File: config.mk
export PLATFORM = ihp-sg13g2
export DESIGN_NAME = fetch_unit
export DESIGN_NICKNAME = d
export VERILOG_FILES = /design/src/rtl/riscv_pkg.sv /design/src/rtl/fetch_fifo.sv /design/src/rtl/fetch_unit.sv
export SDC_FILE = /design/constraint.sdc
export NUM_CORES = 1
export LEC_CHECK = 0
export BUFFER_PORTS_ARGS = -buffer_cell sg13g2_buf_2
export CORE_UTILIZATION = 60
export CTS_CLUSTER_SIZE = 4
export DETAILED_ROUTE_END_ITERATION = 6
export HOLD_SLACK_MARGIN = 0.15
export PLACE_DENSITY = 0.86
export SYNTH_ARGS = -nofsm -noshare
export SYNTH_HDL_FRONTEND = slang
export SYNTH_HIERARCHICAL = 1
export SYNTH_SLANG_ARGS = --single-unit
File: constraint.sdc
create_clock -name clk -period 3.3 [get_ports clk]
set_input_delay 0.66 -clock clk [delete_from_list [all_inputs] [get_ports clk]]
set_output_delay 0.66 -clock clk [all_outputs]
set_load 0.02 [all_outputs]
File: src/rtl/riscv_pkg.sv
// Shared definitions for the RISC-V front end: widths, reset PC, the
// canonical NOP and the {pc, instr} record carried by the fetch buffer.
package riscv_pkg;

  localparam int XLEN = 32;

  localparam logic [XLEN-1:0] RESET_PC = 32'h0000_0000;

  // addi x0, x0, 0
  localparam logic [XLEN-1:0] NOP = 32'h0000_0013;

  typedef struct packed {
    logic [XLEN-1:0] pc;
    logic [XLEN-1:0] instr;
  } fetch_entry_t;

  // Clear the byte offset so an address points at a whole instruction word.
  function automatic logic [XLEN-1:0] align_word(input logic [XLEN-1:0] addr);
    return {addr[XLEN-1:2], 2'b00};
  endfunction

endpackage

File: src/rtl/fetch_fifo.sv
// Small synchronous FIFO for fetched instructions. Push, pop and flush are
// resolved in one cycle; the head entry is read straight from the storage
// registers, so it appears the cycle after it was pushed and never depends
// combinationally on this cycle's push inputs.
module fetch_fifo #(
  parameter int WIDTH = 64,
  parameter int DEPTH = 4
) (
  input  logic                     clk,
  input  logic                     reset,
  input  logic                     push,
  input  logic [WIDTH-1:0]         push_data,
  input  logic                     pop,
  input  logic                     flush,
  output logic                     head_valid,
  output logic [WIDTH-1:0]         head_data,
  output logic [$clog2(DEPTH):0]   count
);

  localparam int AW = $clog2(DEPTH);
  localparam logic [AW:0] FULL_COUNT = (AW+1)'(DEPTH);

  logic [WIDTH-1:0] mem_q [DEPTH];
  logic [AW-1:0]    rd_ptr_q, rd_ptr_d;
  logic [AW-1:0]    wr_ptr_q, wr_ptr_d;
  logic [AW:0]      count_q, count_d;
  logic             do_push, do_pop;

  // Qualify requests and compute the next pointers and occupancy.
  always_comb begin
    do_pop   = pop & (count_q != '0) & ~flush;
    // A push into a full buffer is only accepted when the head leaves together.
    do_push  = push & ~flush & ((count_q != FULL_COUNT) | do_pop);
    rd_ptr_d = rd_ptr_q;
    wr_ptr_d = wr_ptr_q;
    count_d  = count_q;
    if (flush) begin
      rd_ptr_d = '0;
      wr_ptr_d = '0;
      count_d  = '0;
    end else begin
      if (do_pop) begin
        rd_ptr_d = rd_ptr_q + AW'(1);
      end
      if (do_push) begin
        wr_ptr_d = wr_ptr_q + AW'(1);
      end
      count_d = count_q + (AW+1)'(do_push) - (AW+1)'(do_pop);
    end
  end

  // Pointer and occupancy registers.
  always_ff @(posedge clk or posedge reset) begin
    if (reset) begin
      rd_ptr_q <= '0;
      wr_ptr_q <= '0;
      count_q  <= '0;
    end else begin
      rd_ptr_q <= rd_ptr_d;
      wr_ptr_q <= wr_ptr_d;
      count_q  <= count_d;
    end
  end

  // Entry storage; contents are meaningless while count is zero, so no reset.
  always_ff @(posedge clk) begin
    if (do_push) begin
      mem_q[wr_ptr_q] <= push_data;
    end
  end

  assign head_valid = (count_q != '0);
  assign head_data  = mem_q[rd_ptr_q];
  assign count      = count_q;

  // The credit scheme upstream must never push into a full buffer on its own.
  a_no_overflow: assert property (@(posedge clk) disable iff (reset)
    (push & ~flush) |-> ((count_q != FULL_COUNT) | pop));

endmodule

File: src/rtl/fetch_unit.sv
// Instruction fetch stage. Keeps the fetch PC, issues word-aligned requests
// to instruction memory, buffers returned words with their PCs and hands
// them to decode. A taken branch flushes the buffer, restarts fetch at the
// target and arranges for the wrong-path responses still in flight to be
// thrown away as they arrive.
module fetch_unit
  import riscv_pkg::*;
#(
  parameter int              XLEN       = riscv_pkg::XLEN,
  parameter logic [XLEN-1:0] RESET_PC   = riscv_pkg::RESET_PC,
  parameter int              FIFO_DEPTH = 4
) (
  input  logic            clk,
  input  logic            reset,
  output logic            imem_req_valid,
  input  logic            imem_req_ready,
  output logic [XLEN-1:0] imem_req_addr,
  input  logic            imem_rsp_valid,
  input  logic [XLEN-1:0] imem_rsp_data,
  output logic            instr_valid,
  input  logic            instr_ready,
  output logic [XLEN-1:0] instr,
  output logic [XLEN-1:0] instr_pc,
  input  logic            pc_src,
  input  logic [XLEN-1:0] pc_target
);

  localparam int CW = $clog2(FIFO_DEPTH) + 1;
  localparam int EW = 2 * XLEN;
  localparam logic [XLEN-1:0] WORD_MASK = ~XLEN'(3);
  localparam logic [XLEN-1:0] START_PC  = RESET_PC & WORD_MASK;

  logic [XLEN-1:0] fetch_pc_q, fetch_pc_d;
  logic [XLEN-1:0] rsp_pc_q, rsp_pc_d;
  logic [CW-1:0]   outstanding_q, outstanding_d;
  logic [CW-1:0]   drop_cnt_q, drop_cnt_d;

  logic [CW-1:0]   fifo_count;
  logic [CW:0]     inflight;
  logic [XLEN-1:0] redirect_pc;
  logic            req_fire;
  logic            keep_rsp;
  logic            pop;
  logic            head_valid;
  logic [EW-1:0]   head_data;
  logic [EW-1:0]   push_data;

  // Branch targets are word addresses; the low two bits are simply masked.
  assign redirect_pc = pc_target & WORD_MASK;

  // Requests in flight plus buffered entries may never exceed the buffer
  // size, so every response is guaranteed a slot. Only registered counts
  // feed this, keeping decode's ready off the request path.
  assign inflight       = {1'b0, outstanding_q} + {1'b0, fifo_count};
  assign imem_req_valid = ~reset & ~pc_src & (inflight < (CW+1)'(FIFO_DEPTH));
  assign imem_req_addr  = fetch_pc_q;
  assign req_fire       = imem_req_valid & imem_req_ready;

  // A response is kept only when nothing is pending discard and no redirect
  // is happening in the same cycle.
  assign keep_rsp  = imem_rsp_valid & ~pc_src & (drop_cnt_q == '0);
  assign push_data = {rsp_pc_q, imem_rsp_data};
  assign pop       = head_valid & instr_ready;

  assign instr_valid = head_valid;
  assign instr       = head_valid ? head_data[XLEN-1:0]  : '0;
  assign instr_pc    = head_valid ? head_data[EW-1:XLEN] : '0;

  fetch_fifo #(
    .WIDTH (EW),
    .DEPTH (FIFO_DEPTH)
  ) u_fifo (
    .clk        (clk),
    .reset      (reset),
    .push       (keep_rsp),
    .push_data  (push_data),
    .pop        (pop),
    .flush      (pc_src),
    .head_valid (head_valid),
    .head_data  (head_data),
    .count      (fifo_count)
  );

  // Next-state for the fetch/response PCs and the in-flight bookkeeping.
  always_comb begin
    fetch_pc_d    = fetch_pc_q;
    rsp_pc_d      = rsp_pc_q;
    drop_cnt_d    = drop_cnt_q;
    outstanding_d = outstanding_q + CW'(req_fire) - CW'(imem_rsp_valid);
    if (pc_src) begin
      // Everything still owed after this cycle belongs to the wrong path.
      fetch_pc_d = redirect_pc;
      rsp_pc_d   = redirect_pc;
      drop_cnt_d = outstanding_q - CW'(imem_rsp_valid);
    end else begin
      if (req_fire) begin
        fetch_pc_d = fetch_pc_q + XLEN'(4);
      end
      if (keep_rsp) begin
        rsp_pc_d = rsp_pc_q + XLEN'(4);
      end
      if (imem_rsp_valid && (drop_cnt_q != '0)) begin
        drop_cnt_d = drop_cnt_q - CW'(1);
      end
    end
  end

  // State registers.
  always_ff @(posedge clk or posedge reset) begin
    if (reset) begin
      fetch_pc_q    <= START_PC;
      rsp_pc_q      <= START_PC;
      outstanding_q <= '0;
      drop_cnt_q    <= '0;
    end else begin
      fetch_pc_q    <= fetch_pc_d;
      rsp_pc_q      <= rsp_pc_d;
      outstanding_q <= outstanding_d;
      drop_cnt_q    <= drop_cnt_d;
    end
  end

  // Interface sanity: a redirect always coincides with consuming the head,
  // memory never answers more than was asked, and addresses stay aligned.
  a_redirect_on_pop: assert property (@(posedge clk) disable iff (reset)
    pc_src |-> pop);
  a_no_extra_rsp: assert property (@(posedge clk) disable iff (reset)
    imem_rsp_valid |-> (outstanding_q != '0));
  a_addr_aligned: assert property (@(posedge clk) disable iff (reset)
    imem_req_valid |-> (imem_req_addr[1:0] == 2'b00));

endmodule

# Yosys cells after proc, flatten, opt, wreduce, memory -nomap -nowiden
# Memory sizes are Yosys's and may differ from the RTL's.
# Cells that the tools add are included.
op_classes:
  add_sub_neg: 11
  n_lt_le_gt_ge: 1
  eq_ne: 1
  mux: 15
  n_bitwise: 13
  n_reduce_logical: 9
ops:
  columns: ["cell", "n"]
  rows:
  - ["32-bit two-way mux", 6]
  - ["32-bit by 3-bit adder with 32-bit output (second input constant)", 2]
  - ["1-bit AND", 10]
  - ["2-bit nonzero test", 5]
  - ["3-bit two-way mux", 3]
  - ["3-bit by 1-bit subtractor with 3-bit output", 3]
  - ["2-bit two-way mux", 4]
  - ["3-bit by 1-bit adder with 3-bit output", 2]
  - ["3-bit nonzero test", 2]
  - ["2-bit by 1-bit adder with 2-bit output (second input constant)", 2]
  - ["3-bit by 3-bit adder with 4-bit output", 1]
  - ["4-bit by 3-bit < comparator with 1-bit output (second input constant)", 1]
  - ["3-bit zero test", 1]
  - ["3-bit != test (second input constant)", 1]
  - ["3-bit by 1-bit subtractor with 3-bit output (second input constant)", 1]
  - ["1-bit two-way mux", 2]
  - ["1-bit inverter", 2]
  - ["1-bit logical AND", 1]
  - ["1-bit bitwise OR", 1]
word_totals:
  register_bits: 77
  ramBits: 256
  inputBits: 70
  memories: 1
mem_list:
  columns: ["name", "words", "word_bits", "read_ports", "rd_ports_with_merged_regs", "write_ports", "line_no", "rtl"]
  rows:
  - ["u_fifo.mem_q", 4, 64, 1, 0, 1, "fetch_fifo.sv:23", "logic [WIDTH-1:0] mem_q [DEPTH];"]

# Depth between registers and ports, before layout
logic_depth:
  depth_word: 9
  ltp_mapped: 12
  mapped_depth_nobuf: 6

# Cells and area by module
# The synthesis kept the hierarchy.
by_module_without_submodules:
  columns: ["module", "instances", "cells_each", "area_each_um2", "seq_area_each_um2"]
  rows:
  - ["fetch_fifo", 1, 677, 21727.4, 12884.1]
  - ["fetch_unit", 1, 525, 7794.2, 3233.3]

# Worst setup path before layout
# No wires, ideal clock.
synth_timing:
  path_kind: "input to register"
  start: "input port pc_src"
  end: "memory u_fifo.mem_q[3][34]"
  setup_ns: 0.122
  arrival_time_ns: 2.027
  required_ns: 3.178
  slack_ns: 1.150
  cell_stages: 11
  path_cell_list: "buf_1 > buf_1 > buf_1 > nor3_1 > buf_4 > inv_1 > a21oi_2 > and4_2 > buf_16 > buf_16 > mux2_1"
synth_between:
  elab_chain_len: 7
  elab_cells_between_ends: 9
  classes_between: "mux (2); bitwise (7)"
synth_rtl:
  columns: ["element", "line_no", "rtl"]
  rows:
  - ["from (decl)", "fetch_unit.sv:24", "input logic pc_src,"]
  - ["1-bit inverter", "fetch_unit.sv:61", "assign keep_rsp = imem_rsp_valid & ~pc_src & (drop_cnt_q == '0);"]
  - ["1-bit AND (2 in a row)", "fetch_unit.sv:61", null]
  - ["via keep_rsp", "fetch_unit.sv:42", "logic keep_rsp;"]
  - ["1-bit AND (2 in a row)", "fetch_fifo.sv:33", "do_push = push & ~flush & ((count_q != FULL_COUNT) | do_pop);"]
  - ["1-bit two-way mux", "fetch_fifo.sv:67", "if (do_push) begin"]
  - ["1-bit two-way mux (implied by the code)", "fetch_fifo.sv:68", "mem_q[wr_ptr_q] <= push_data;"]
  - ["to (decl)", "fetch_fifo.sv:23", null]
# The timed path passes the listed nets, and every way through them passes these cells.

# Final worst setup path
layout_timing:
  start: "register u_fifo.rd_ptr_q[0]"
  end: "output port instr[0]"
layout_between:
  elab_chain_len: 2
layout_rtl:
  columns: ["element", "line_no", "rtl"]
  rows:
  - ["from (decl)", "fetch_fifo.sv:24", "logic [AW-1:0] rd_ptr_q, rd_ptr_d;"]
  - ["from (signal assigned)", "fetch_fifo.sv:59", "rd_ptr_q <= rd_ptr_d;"]
  - ["memory read 4 x 64 bit", null, null]
  - ["via head_data[0]", "fetch_unit.sv:45", "logic [EW-1:0] head_data;"]
  - ["32-bit two-way mux", "fetch_unit.sv:66", "assign instr = head_valid ? head_data[XLEN-1:0] : '0;"]
  - ["to (decl)", "fetch_unit.sv:22", "output logic [XLEN-1:0] instr,"]
# The timed path passes the listed nets, and every way through them passes these cells.

==> run_results.csv <==
group,metric,value,unit
timing,finalSetupTns,0,ps
synthesis,synthesis.area,0.02952,sq mm
global_route,grt_use_metal3,17.40,%
timing,hold_viol,0,
synthesis,ys_warn_count,4,
synthesis,synthesis.instances,1202,
power_and_ir_drop,clkPwrFrac,45.6,%
worst_setup_path,cp.required,2640,ps
worst_setup_path,crit_type,"reg2out",
routing,drt-vias-per-instance,6.294,
worst_hold_path,hold_class,"reg2reg",
routing,metal4WireLength,1.960,mm
floorplan,die_w,256.8,microns
global_route,grt_util_metal2,29.37,%
timing,hold-worst-slack,304.2,ps
clock_network,numCtsBuffers,100,
clock_network,clock_latency,410,ps
global_route,top_usage_layer,"Metal2",
worst_hold_path,worstHoldStart,"outstanding_q[2]$_DFF_PP0_",
global_route,grt_usage,11.46,%
clock_network,clkTransAtPathRegs,20,ps
worst_setup_path,r2r-start,"drop_cnt_q[0]$_DFFE_PP0P_",
outcome,outcome,"finished with violations",
timing,drv_fanout,1,
timing,skew,10.60,ps
timing,drv_slew,0,
layout,final_nets,1840,
floorplan,die_h,256.8,microns
floorplan,placeableCoreArea,0.04851,sq mm
routing,wl_metal2,31.03,mm
clock_network,h-tree-depth,4,
power_and_ir_drop,leakagePower,1057,nW
power_and_ir_drop,power_switching,2.518,mW
worst_setup_path,crit_path_start_kind,"flip-flop",
layout,fillerInstances,1656,
clock_network,ctsResizeCount,0,
synthesis,yosysSeqAreaShare,54.59,%
worst_setup_path,cp_max_fo,8,
timing,maxClockFrequency,379.9,MHz
layout,syn_to_final_growth,26.55,%
placement,preCtsSetupSlack,623.3,ps
floorplan,initial_core_util,60.85,%
timing,tightest_slew,763.4,ps
outcome,violations,"fanout limit",
timing,layout_worst_path_cycle_share,79.76,%
routing,drtAntennaViolNets,0,
timing,fin_ws,667.9,ps
routing,wl_metal3,25.04,mm
timing,rsz0062_at_grt,"no",
power_and_ir_drop,ir_drop,5275,uV
placement,io_buffer_count,163,
layout,antennaDiodeCount,0,
synthesis,syn_avg_cell_area,24.56,sq um
routing,drt-initial-drc-count,645,
synthesis,ys_types,43,
power_and_ir_drop,seqPwrFrac,45.9,%
global_route,grt_pass1_wl,88.45,mm
clock_network,cts_root_buffer,"buf_8",
routing,via_count,11220,
global_route,first_global_vias,11790,
synthesis,synth_seq_cells,329,
worst_setup_path,critPathCaptureType,"output port",
power_and_ir_drop,power_density,388.5,mW/mm^2
power_and_ir_drop,p_int,12.00,mW
timing,period_needed,2632,ps
routing,drt_wl_total,58.03,mm
layout,drive_gt1_share,16.83,%
clock_network,cts_hold_buf,0,
worst_setup_path,critPathLaunch,"u_fifo/rd_ptr_q[0]$_DFFE_PP0P_",
global_route,grt_max_degree,17,
floorplan,tap_cells,0,
routing,drt_first_pass_iters,4,
clock_network,clock-sinks,329,
placement,dp_hpwl,39.59,mm
global_route,use_metal4,0.3154,%
run,maxCapViolations,0,
worst_setup_path,worstPathArrival,1970,ps
power_and_ir_drop,swShare,17.35,%
floorplan,ioPinCount,168,
clock_network,cts_tree,"built",
power_and_ir_drop,p_comb_share,8.5,%
global_route,grt_antenna_before_repair,0,
timing,max_slew_margin,69.55,%
placement,gp_congestion,0.5530,
clock_network,postCtsSetupBuffers,0,
clock_network,cts_buffer_depth,3,
timing,setup_viol,0,
floorplan,rows,58,
global_route,overflow,0,
routing,drcViolationCount,0,
floorplan,dieArea,0.06596,sq mm
routing,wl_per_cell,32.55,microns
synthesis,synth_ff_type,"dfrbpq_1",
per-layer routing:
layer   part of all wire, %  vias to the layer above
Metal1                    -                     5598
Metal2                   53                     5282
Metal3                   43                      342
Metal4                  3.4                        0
Metal5                    0                        -
critical path, stage by stage, from the launching register on:
cell and delay, ps:
dfrbpq_1 270, buf_1 340, buf_1 420, mux4_1 340, and2_1 100, buf_2 100
through the flow:
step / utilization, % / area (sq um) / total power [mW] / instances
2_1_floorplan: - / 31440 / 7.521 / 1466
3_3_place_gp: 66.46 / 32240 / 7.771 / 1668
3_5_place_dp: 66.46 / 32240 / 7.860 / 1668
4_1_cts: 77.01 / 37360 / 14.52 / 1783
5_1_grt: 77.01 / 37360 / 14.86 / 1783
6_report: 77.01 / 37360 / 14.52 / 1783
cells in the mapped netlist (11+ instances only):
cell      instances  area [sq um]
buf_1            40         290.3
buf_8            11         259.5
a22oi_1          12         130.2
nand4_1          34         370.1
o21ai_1          34         308.4
nor2_1           36         261.3
mux4_1           64          2439
a21oi_1          16         145.2
xor2_1           18         261.3
mux2_1          272          4935
dfrbpq_1        329         16120
a21o_1           11         139.7
inv_1            23         125.2
nand3_1          39         353.8
xnor2_1          16         232.2
buf_2            11         99.79
nor2b_1          12         108.9
buf_16           19         861.8
nor3_1           14         127.0
nand2_1          43         312.1
and2_1           74         671.3
flip-flops by register name, indices dropped and copies added, names as in the netlist:
name / count
drop_cnt_q: 3
imem_req_addr: 30
outstanding_q: 3
rsp_pc_q: 30
u_fifo/count: 3
u_fifo/mem_q: 256
u_fifo/rd_ptr_q: 2
u_fifo/wr_ptr_q: 2
area by class of cell:
class,instances,area (sq um),share of cell area (%)
clock inverters,2,12.70,0.03400
inverters,23,125.2,0.3351
repair buffers,291,2433,6.513
tie cells,266,1931,5.167
clock buffers,113,5104,13.66
multi-input cells,759,11640,31.15
flip-flops and latches,329,16120,43.14
worst paths after layout:
path                                                  to  slack (ps)  cells after the start
max                                             instr[0]         670                      5
min                           outstanding_q[2]$_DFF_PP0_         300                      1
max reg2reg                u_fifo/mem_q[3][14]$_DFFE_PP_        1050                      8
min reg2reg                   outstanding_q[2]$_DFF_PP0_         300                      1
max in group asynchronous   imem_req_addr[8]$_DFFE_PP0P_        2000                      5
min in group asynchronous      u_fifo/count[2]$_DFF_PP0_         680                      2
cells in the final DEF (no fill, tap or decap), drive strengths merged, types with 11 or more instances in the layout:
cell type and instances:
inv 25, mux2 276, buf 404, xor2 18, mux4 64, a21o 11
nor2b 13, nand3 39, a22oi 12, nor2 37, nand4 34, a21oi 17
tiehi 256, o21ai 34, xnor2 16, and2 74, dfrbpq 329, nand2 44
nor3 15
cells by family (layout without fill, tap and decap cells):
family	count (synthesis)	after routing	share of synthesized area [%]
XOR/XNOR	34	34	1.672
buffers and inverters	112	429	5.937
AO/OA/AOI/OAI	78	78	2.697
AND/OR/NAND/NOR	307	307	9.803
flip-flops	329	329	54.59
multiplexers	340	340	25.25
other	2	266	0.04917
power by group through the flow:
stage	clock, mW	sequential (mW)	combinational, mW
3_3_place_gp	0	6.63	1.14
2_1_floorplan	0	6.59	0.931
5_1_grt	6.82	6.72	1.33
4_1_cts	6.64	6.66	1.23
6_report	6.62	6.66	1.23
3_5_place_dp	0	6.68	1.18
(Power assumes the default switching activity.)
